Note: the PDK is modified. The flow below ran on IHP SG13G2 with a modified .lib file, in which the cells' delays, pin capacitances and power were randomly rescaled. The results are therefore not those of the original IHP SG13G2. The other PDK files (.lef, .gds, wire RC) are unchanged.

[config.mk]
export PLATFORM = ihp-sg13g2
export DESIGN_NAME = mux_eight
export DESIGN_NICKNAME = d
export VERILOG_FILES = /design/src/rtl/mux_eight_pkg.sv /design/src/rtl/mux_eight_dec.sv /design/src/rtl/mux_eight.sv
export SDC_FILE = /design/constraint.sdc
export NUM_CORES = 1
export LEC_CHECK = 0
export ABC_AREA = 1
export BUFFER_PORTS_ARGS = -buffer_cell sg13g2_buf_2
export CELL_PAD_IN_SITES_DETAIL_PLACEMENT = 2
export CELL_PAD_IN_SITES_GLOBAL_PLACEMENT = 2
export CORE_AREA = 24 24 87 90
export CTS_BUF_LIST = sg13g2_buf_8
export DETAILED_ROUTE_END_ITERATION = 12
export DIE_AREA = 0 0 111 114
export GPL_ROUTABILITY_DRIVEN = 0
export HOLD_SLACK_MARGIN = 0.06
export LIB_FILES = /design/modified/sg13g2_stdcell_typ_1p20V_25C.lib
export PLACE_DENSITY_LB_ADDON = 0.1
export REMOVE_ABC_BUFFERS = 1
export SYNTH_ARGS = -nofsm -noshare
export SYNTH_HDL_FRONTEND = slang
export SYNTH_SLANG_ARGS = --single-unit
[constraint.sdc]
create_clock -name clk -period 0.8 [get_ports clk]
set_input_delay 0.12 -clock clk [delete_from_list [all_inputs] [get_ports clk]]
set_output_delay 0.12 -clock clk [all_outputs]
set_load 0.05 [all_outputs]
[src/rtl/mux_eight_pkg.sv]
// Shared types and constants for the registered 8:1 mux with one-hot positioned output.
package mux_eight_pkg;

    localparam int SEL_W = 3;
    localparam int N_IN  = 8;

    typedef logic [SEL_W-1:0] sel_t;
    typedef logic [N_IN-1:0]  vec_t;

    localparam vec_t RESULT_RST = 8'h00;

endpackage : mux_eight_pkg

[src/rtl/mux_eight_dec.sv]
// Combinational select stage: picks data[s] and places it at bit s of an otherwise-zero vector.
module mux_eight_dec
    import mux_eight_pkg::*;
(
    input  logic [2:0] s,
    input  logic [7:0] data,
    output logic       mux_val,
    output logic [7:0] pos_vec
);

    assign mux_val = data[s];

    // Each bit only passes its own input when selected, so at most one bit can be set.
    generate
        for (genvar gi = 0; gi < N_IN; gi++) begin : g_pos
            assign pos_vec[gi] = (s == sel_t'(gi)) & data[gi];
        end
    endgenerate

endmodule : mux_eight_dec

[src/rtl/mux_eight.sv]
// Registered 8:1 mux: one-cycle latency to y, the positioned vector result, and the select copy sel_q.
module mux_eight
    import mux_eight_pkg::*;
(
    input  logic       clk,
    input  logic       rst_n,
    input  logic [2:0] s,
    input  logic       I0,
    input  logic       I1,
    input  logic       I2,
    input  logic       I3,
    input  logic       I4,
    input  logic       I5,
    input  logic       I6,
    input  logic       I7,
    output logic [7:0] result,
    output logic       y,
    output logic [2:0] sel_q
);

    vec_t data_in;
    logic mux_next;
    vec_t result_next;

    vec_t result_reg;
    logic y_reg;
    sel_t sel_reg;

    assign data_in = {I7, I6, I5, I4, I3, I2, I1, I0};

    mux_eight_dec u_dec (
        .s       (s),
        .data    (data_in),
        .mux_val (mux_next),
        .pos_vec (result_next)
    );

    always_ff @(posedge clk or negedge rst_n) begin
        if (!rst_n) begin
            result_reg <= RESULT_RST;
            y_reg      <= 1'b0;
            sel_reg    <= '0;
        end else begin
            result_reg <= result_next;
            y_reg      <= mux_next;
            sel_reg    <= s;
        end
    end

    assign result = result_reg;
    assign y      = y_reg;
    assign sel_q  = sel_reg;

endmodule : mux_eight

[ihp-sg13g2_excerpts/config.mk]
# From ihp-sg13g2/config.mk (excerpt)
# The design's config.mk overrides what is set with ?=.
export DONT_USE_CELLS += \
sg13g2_lgcp_1 \
sg13g2_sighold \
sg13g2_slgcp_1 \
sg13g2_dfrbp_2
export IO_PLACER_V ?= Metal2
export IO_PLACER_H ?= Metal3
export MIN_ROUTING_LAYER    ?= Metal2
export MAX_ROUTING_LAYER    ?= Metal5
[ihp-sg13g2_excerpts/tech.lef]
# From ihp-sg13g2/lef/sg13g2_tech.lef (excerpt)
LAYER Metal2
  TYPE ROUTING ;
  DIRECTION VERTICAL ;
  PITCH 0.48 ;
  WIDTH 0.20 ;
END Metal2
LAYER Metal3
  TYPE ROUTING ;
  DIRECTION HORIZONTAL ;
  PITCH 0.42 ;
  WIDTH 0.20 ;
END Metal3
LAYER Metal4
  TYPE ROUTING ;
  DIRECTION VERTICAL ;
  PITCH 0.48 ;
  WIDTH 0.20 ;
END Metal4
LAYER Metal5
  TYPE ROUTING ;
  DIRECTION HORIZONTAL ;
  PITCH 0.42 ;
  WIDTH 0.20 ;
END Metal5
# From ihp-sg13g2/lef/sg13g2_stdcell.lef (excerpt)
SITE CoreSite
  CLASS CORE ;
  SIZE 0.48 BY 3.78 ;
END CoreSite
[ihp-sg13g2_excerpts/setRC.tcl]
# From ihp-sg13g2/setRC.tcl (excerpt)
# Resistance in kohm and capacitance in pF, per um of wire. Final timing uses extracted values instead.
set_layer_rc -layer Metal2 -resistance 2.53519E-03 -capacitance 1.69121E-04
set_layer_rc -layer Metal3 -resistance 1.54329E-03 -capacitance 1.82832E-04
set_layer_rc -layer Metal4 -resistance 6.31424E-04 -capacitance 1.66454E-04
set_layer_rc -layer Metal5 -resistance 6.84051E-04 -capacitance 8.57431E-05
set_wire_rc -signal -resistance 2.07259E-03 -capacitance 1.73072E-04
set_wire_rc -clock -resistance 2.48603E-03 -capacitance 1.44812E-04
[ihp-sg13g2_excerpts/modified/cells.lib]
/* modified .lib: these are not the original PDK's values */
/* An excerpt, not the whole library; the values are the modified ones that the flow read. Cells:
   for some kinds of gate, the type with the most total area after synthesis. Some cells of the
   worst setup path after layout are included. Some of that path's arcs have their delay table, with
   only the index points near the path's slews and loads. The other tables are samples, cut to their
   first index points. Other cells, attributes and tables are omitted. */
/* /design/modified/sg13g2_stdcell_typ_1p20V_25C.lib (modified) */
library (sg13g2_stdcell_typ_1p20V_25C) {
  delay_model : table_lookup;
  capacitive_load_unit (1,pf);
  leakage_power_unit : "1pW";
  time_unit : "1ns";
  voltage_unit : "1V";
  nom_voltage : 1.2;
  power_lut_template (POWER_7x7ds1) {
    variable_1 : input_transition_time;
    variable_2 : total_output_net_capacitance;
  }
  lu_table_template (TIMING_DELAY_7x7ds1) {
    variable_1 : input_net_transition;
    variable_2 : total_output_net_capacitance;
  }
  power_lut_template (passive_POWER_7x1ds1) {
    variable_1 : input_transition_time;
  }
  cell (sg13g2_and3_1) {
    area : 12.7008;
    cell_leakage_power : 85.064;
    pin (X) {
      direction : "output";
      function : "(A*B*C)";
      timing () {
        related_pin : "A";
        timing_sense : positive_unate;
        timing_type : combinational;
        cell_rise (TIMING_DELAY_7x7ds1) {
          index_1 ("0.0186, 0.0966, 0.174");
          index_2 ("0.001, 0.0234");
          values ( \
            "0.0746173, 0.137372", \
            "0.101011, 0.164189", \
            "0.120225, 0.184677" \
          );
        }
      }
    }
    pin (A) {
      direction : "input";
      capacitance : 0.00220608;
      rise_capacitance : 0.00219988;
      fall_capacitance : 0.00221226;
    }
    pin (B) {
      direction : "input";
      capacitance : 0.00218754;
      rise_capacitance : 0.00222418;
      fall_capacitance : 0.00215089;
    }
    pin (C) {
      direction : "input";
      capacitance : 0.00219456;
      rise_capacitance : 0.00224165;
      fall_capacitance : 0.00214746;
    }
  }
  cell (sg13g2_buf_2) {
    area : 9.072;
    pin (X) {
      direction : "output";
      function : "A";
      timing () {
        related_pin : "A";
        timing_sense : positive_unate;
        timing_type : combinational;
        cell_fall (TIMING_DELAY_7x7ds1) {
          index_1 ("0.0186, 0.0966");
          index_2 ("0.001, 0.0468");
          values ( \
            "0.0549429, 0.110311", \
            "0.0875958, 0.144134" \
          );
        }
      }
    }
    pin (A) {
      direction : "input";
      capacitance : 0.0021216;
      rise_capacitance : 0.00215703;
      fall_capacitance : 0.00208617;
    }
  }
  cell (sg13g2_dfrbpq_1) {
    area : 48.9888;
    cell_leakage_power : 204.206;
    pin (Q) {
      direction : "output";
      function : "IQ";
      timing () {
        related_pin : "CLK";
        timing_sense : non_unate;
        timing_type : rising_edge;
        cell_rise (TIMING_DELAY_7x7ds1) {
          index_1 ("0.0186, 0.0966");
          index_2 ("0.001, 0.0234");
          values ( \
            "0.126613, 0.17946", \
            "0.157045, 0.210359" \
          );
        }
      }
    }
    pin (CLK) {
      direction : "input";
      capacitance : 0.00310204;
      rise_capacitance : 0.00332567;
      fall_capacitance : 0.00284114;
      internal_power () {
        rise_power (passive_POWER_7x1ds1) {
          index_1 ("0.0186, 0.0966");
          values ( \
            "0.0154655, 0.0149247" \
          );
        }
      }
    }
    pin (D) {
      direction : "input";
      capacitance : 0.00158997;
      rise_capacitance : 0.00157867;
      fall_capacitance : 0.00160129;
    }
    pin (RESET_B) {
      direction : "input";
      capacitance : 0.00569706;
      rise_capacitance : 0.00570818;
      fall_capacitance : 0.00568779;
    }
    ff (IQ,IQN) {
      clear : "RESET_B'";
      clocked_on : "CLK";
      next_state : "D";
    }
  }
  cell (sg13g2_inv_1) {
    area : 5.4432;
    cell_leakage_power : 23.9412;
    pin (Y) {
      direction : "output";
      function : "!(A)";
      internal_power () {
        related_pin : "A";
        rise_power (POWER_7x7ds1) {
          index_1 ("0.0186, 0.0966");
          index_2 ("0.001, 0.0234, 0.039");
          values ( \
            "0.00171576, 0.00220636, 0.00219961", \
            "0.00171525, 0.00193326, 0.00201989" \
          );
        }
      }
    }
    pin (A) {
      direction : "input";
      capacitance : 0.00275275;
      rise_capacitance : 0.00280243;
      fall_capacitance : 0.00270308;
    }
  }
  cell (sg13g2_inv_4) {
    area : 10.8864;
    pin (Y) {
      direction : "output";
      function : "!(A)";
      timing () {
        related_pin : "A";
        timing_sense : negative_unate;
        timing_type : combinational;
        cell_rise (TIMING_DELAY_7x7ds1) {
          index_1 ("0.0186, 0.0966");
          index_2 ("0.001, 0.0936");
          values ( \
            "0.0175455, 0.0886301", \
            "0.0326193, 0.133165" \
          );
        }
      }
    }
    pin (A) {
      direction : "input";
      capacitance : 0.0107723;
      rise_capacitance : 0.0109654;
      fall_capacitance : 0.010579;
    }
  }
  cell (sg13g2_nand2_2) {
    area : 10.8864;
    cell_leakage_power : 62.632;
    pin (Y) {
      direction : "output";
      function : "!(A*B)";
      timing () {
        related_pin : "A";
        timing_sense : negative_unate;
        timing_type : combinational;
        cell_fall (TIMING_DELAY_7x7ds1) {
          index_1 ("0.0186, 0.0966");
          index_2 ("0.001, 0.0468, 0.078");
          values ( \
            "0.0388626, 0.179882, 0.272979", \
            "0.0681299, 0.237839, 0.332067" \
          );
        }
      }
    }
    pin (A) {
      direction : "input";
      capacitance : 0.00615078;
      rise_capacitance : 0.00625264;
      fall_capacitance : 0.00604893;
    }
    pin (B) {
      direction : "input";
      capacitance : 0.00628444;
      rise_capacitance : 0.00654754;
      fall_capacitance : 0.00602135;
    }
  }
  cell (sg13g2_nor2_1) {
    area : 7.2576;
    cell_leakage_power : 34.8279;
    pin (Y) {
      direction : "output";
      function : "!(A+B)";
      timing () {
        related_pin : "B";
        timing_sense : negative_unate;
        timing_type : combinational;
        cell_fall (TIMING_DELAY_7x7ds1) {
          index_1 ("0.0186, 0.0966");
          index_2 ("0.001, 0.0234");
          values ( \
            "0.0276428, 0.0929132", \
            "0.0544276, 0.150924" \
          );
        }
      }
    }
    pin (A) {
      direction : "input";
      capacitance : 0.00231092;
      rise_capacitance : 0.00228926;
      fall_capacitance : 0.00233258;
    }
    pin (B) {
      direction : "input";
      capacitance : 0.00221849;
      rise_capacitance : 0.00227451;
      fall_capacitance : 0.00216246;
    }
  }
  cell (sg13g2_o21ai_1) {
    area : 9.072;
    cell_leakage_power : 56.988;
    pin (Y) {
      direction : "output";
      function : "!((A1+A2)*B1)";
      timing () {
        related_pin : "A2";
        timing_sense : negative_unate;
        timing_type : combinational;
        cell_rise (TIMING_DELAY_7x7ds1) {
          index_1 ("0.0186, 0.0966, 0.174");
          index_2 ("0.001, 0.0234");
          values ( \
            "0.0438629, 0.162273", \
            "0.065923, 0.188994", \
            "0.0814065, 0.215096" \
          );
        }
      }
      internal_power () {
        related_pin : "B1";
        rise_power (POWER_7x7ds1) {
          index_1 ("0.0186, 0.0966");
          index_2 ("0.001, 0.0234");
          values ( \
            "0.00283087, 0.00368933", \
            "0.0025745, 0.00329479" \
          );
        }
      }
    }
    pin (A1) {
      direction : "input";
      capacitance : 0.00333783;
      rise_capacitance : 0.00342954;
      fall_capacitance : 0.00324613;
    }
    pin (A2) {
      direction : "input";
      capacitance : 0.00330719;
      rise_capacitance : 0.00349226;
      fall_capacitance : 0.00312212;
    }
    pin (B1) {
      direction : "input";
      capacitance : 0.00317753;
      rise_capacitance : 0.00326662;
      fall_capacitance : 0.00308844;
    }
  }
  cell (sg13g2_or3_2) {
    area : 14.5152;
    cell_leakage_power : 103.935;
    pin (X) {
      direction : "output";
      function : "(A+B+C)";
      timing () {
        related_pin : "A";
        timing_sense : positive_unate;
        timing_type : combinational;
        cell_rise (TIMING_DELAY_7x7ds1) {
          index_1 ("0.0186, 0.0966");
          index_2 ("0.001, 0.0468, 0.078");
          values ( \
            "0.0580856, 0.115538, 0.149801", \
            "0.0922311, 0.150235, 0.184399" \
          );
        }
      }
    }
    pin (A) {
      direction : "input";
      capacitance : 0.00240469;
      rise_capacitance : 0.0024124;
      fall_capacitance : 0.00239697;
    }
    pin (B) {
      direction : "input";
      capacitance : 0.00234503;
      rise_capacitance : 0.00237739;
      fall_capacitance : 0.00231268;
    }
    pin (C) {
      direction : "input";
      capacitance : 0.00222894;
      rise_capacitance : 0.00232035;
      fall_capacitance : 0.00213753;
    }
  }
}
The following results are with the modified .lib, not the original.
== The excerpt's cells in the synthesized netlist ==
{| class="wikitable"
|+ Cells by type
! cell type !! number !! area of all instances (sq um)
|-
| dfrbpq_1 || 12 || 587.9
|-
| o21ai_1 || 6 || 54.4
|-
| inv_1 || 9 || 49.0
|-
| nor2_1 || 5 || 36.3
|-
| or3_2 || 2 || 29.0
|-
| and3_1 || 1 || 12.7
|-
| inv_4 || 1 || 10.9
|-
| nand2_2 || 1 || 10.9
|-
| other types (4) || 7 || 67.1
|-
| total || 44 || 858.2
|}

== Slew, load and delay along the final worst setup path ==
Extracted parasitics: loads include the wires, and delays are computed at the effective capacitance, not at the whole load.

* Path type: input port to flip-flop
* Input arrival: 0.1200 ns

{| class="wikitable"
|+ Arc by arc
! cell type !! timing arc !! edge in and out !! input wire delay (ns) !! slew at the input (ns) !! fanout !! load capacitance (pF) !! cell delay (ns) !! arrival at the output (ns)
|-
| buf_2 || A to X || fall to fall || 0.0000 || 0.0001 || 6 || 0.0304 || 0.0823 || 0.2023
|-
| inv_4 || A to Y || fall to rise || 0.0004 || 0.0522 || 3 || 0.0134 || 0.0353 || 0.2380
|-
| nand2_2 || A to Y || rise to fall || 0.0001 || 0.0278 || 4 || 0.0168 || 0.0922 || 0.3303
|-
| o21ai_1 || A2 to Y || fall to rise || 0.0001 || 0.0888 || 1 || 0.0040 || 0.0801 || 0.4105
|-
| nor2_1 || B to Y || rise to fall || 0.0000 || 0.0628 || 1 || 0.0048 || 0.0568 || 0.4673
|-
| o21ai_1 || A2 to Y || fall to rise || 0.0000 || 0.0417 || 1 || 0.0025 || 0.0583 || 0.5256
|}

* Data arrival time: 0.5256 ns
* Required time: 0.8106 ns
* Path slack: 0.2850 ns

The following results are with the modified .lib, not the original.
==> results.md <==
- Outcome: finished, final reports clean
- Cts hold-fix bufs: 0
- Metal2 wire length: 853 um
- Number of global-route vias before repair: 423
- # DRC: 0
- # rows: 16
- Synth Flop Type: dfrbpq_1
- First drt pass iteration count: 2
- Via density: 5.181
- Fraction of layout cells with a size suffix above 1: 44.44%
- Max VDD drop: 5.017 mV
- P_sw: 0.2146 mW
- Yosys warning total: 1
- Count of pins over their slew limit: 0
- GRT overflow: 0
- Via count: 373
- Initial Util: 22.57%
- Number of flip-flops in the largest register: 8
- Well-Tap Cells: 0
- Port bufs: 24
- Commonest cells post-synth: dfrbpq_1 (12), inv_1 (9), o21ai_1 (6)
- Yosys top cell area share: 68.50%
- Worst min-delay path class: primary input to register
- Clock power frac: 27.4%
- Layout Area Growth over Synthesis: 34.46%
- # diodes: 0
- Sw Share: 11.90%
- Metal4 WL post-DR: 0 um
- Critical path class: primary input to register
- Final worst slack: 0.2850 ns
- H-tree depth: 1
- First-pass GRT wire length: 2959 um
- Number of synthesized register bits: 12
- Total GRT Usage: 2.309%
- DRT Wirelength: 1950 um
- Wirelength per Cell: 27.08 um
- Top Metal Used: Metal3
- Die area: 12650 um2
- Critical path peak fanout: 6
- Fin crit share: 64.38%
- Unrepaired setup endpoints after global routing: false
- Max capacitance violation total: 0
- Final hold vios: 0
- Post-cts resize count: 0
- Max Freq: 1942 MHz
- Synth Cell Area: 858.2 um2
- Chip width: 111 um
- Die Y: 114 um
- Initial antenna violation count: 0
- Critical Path AT: 0.53 ns
- Seq pwr share: 64.8%
- Routed Antenna Nets: 0
- WP data required: 0.81 ns
- Synth top area cells: dfrbpq_1 (68%), o21ai_1 (6.3%), inv_1 (5.7%)
- Iter 0 DRT Violations: 19
- Clock tree sinks: 12
- Nets: 87
- Pwr dens: 1563 nW/um2
- Most frequent cell after synthesis: dfrbpq_1
- Detailed Place HPWL: 1709 um
- Worst-margin pin slew: 0.1318 ns
- Metal3 routed WL: 1097 um
- TNS Setup: 0 ns
- CTS tree: done
- Post-synthesis sequential area ratio: 68.50%
- Post CTS Setup Buffer Count: 0
- P_int: 1.589 mW
- Root buffer cell: buf_8
- CP startpoint kind: primary input
- Max-fanout violation count: 0
- Max Buffers Root-to-Sink: 2
- Syn Inst Count: 44
- Clock transition at path regs: 0.02 ns
- Avg Cell Area, Syn: 19.50 um2
- Worst Setup End Kind: register
- Standby leakage power: 90.76 nW
- Num CTS Buffers: 3
- Most area-hungry cell type in the Yosys netlist: dfrbpq_1
- Netlist cell types: 12
- Post-placement setup slack: 0.1714 ns
- Core Area: 3803 um2
- I/O pin count: 25
- Largest net degree at the start of global routing: 9
- Crit path time final: 0.5150 ns
- Final-report setup violation count: 0
- Combinational share of power: 7.7%
- Slew margin rel.: 94.74%
- Pwr Total: 1.804 mW
critical path: stages:
cell     delay [ns]
buf_2          0.08
inv_4          0.04
nand2_2        0.09
o21ai_1        0.08
nor2_1         0.06
o21ai_1        0.06
power by group through the flow:
stage / clock (mW) / combinational (mW) / sequential [mW]
finish: 0.495 / 0.139 / 1.17
global route: 0.526 / 0.152 / 1.17
CTS: 0.508 / 0.143 / 1.17
detailed placement: 0 / 0.142 / 1.18
global placement: 0 / 0.142 / 1.18
floorplan: 0 / 0.0337 / 1.22
cells in the final DEF, fill, tap and decap left out, types with 2 or more instances in the layout:
cell type / instances
buf_2: 24
dfrbpq_1: 12
inv_1: 9
o21ai_1: 6
nor2_1: 5
nor3_1: 4
buf_8: 3
or3_2: 2
stage by stage:
| step | cells | instance area, um2 | util, % | hold slack (ns) |
|---|---|---|---|---|
| floorplan | 44 | 858.2 | - | 0.1461 |
| CTS | 72 | 1154 | 30.34 | 0.1111 |
| finish | 72 | 1154 | 30.34 | 0.1132 |
| global route | 72 | 1154 | 30.34 | 0.1184 |
| detailed placement | 69 | 1083 | 28.48 | 0.2287 |
| global placement | 69 | 1083 | 28.48 | 0.2296 |
final timing paths:
path,from,end,depth (start not counted)
max in group asynchronous,rst_n,sel_q[2]$_DFF_PN0_,2
worst max-delay path,s[0],y$_DFF_PN0_,6
min in group asynchronous,rst_n,sel_q[1]$_DFF_PN0_,1
worst min-delay path,s[2],sel_q[2]$_DFF_PN0_,1
kinds of logic (layout without fill, tap and decap cells):
logic type / Yosys count / in the layout / share of synthesized area (%)
compound gates: 6 / 6 / 6.342
buf+inv: 10 / 38 / 6.977
flops: 12 / 12 / 68.50
simple gates: 16 / 16 / 18.18
layout make-up:
cell class	count	area (um2)
Clock buffer	3	70.76
Fill cell	274	2649
Inverter	10	59.88
Multi-Input combinational cell	22	210.5
Sequential cell	12	587.9
Timing Repair Buffer	25	225.0
per-layer routing:
layer / track usage, % / vias up
Metal5: 0 / -
Metal2: 4.936 / 167
Metal3: 4.348 / 0
Metal4: 0 / 0
Metal1: - / 206
Note: power is estimated with default switching activity, not from simulation.
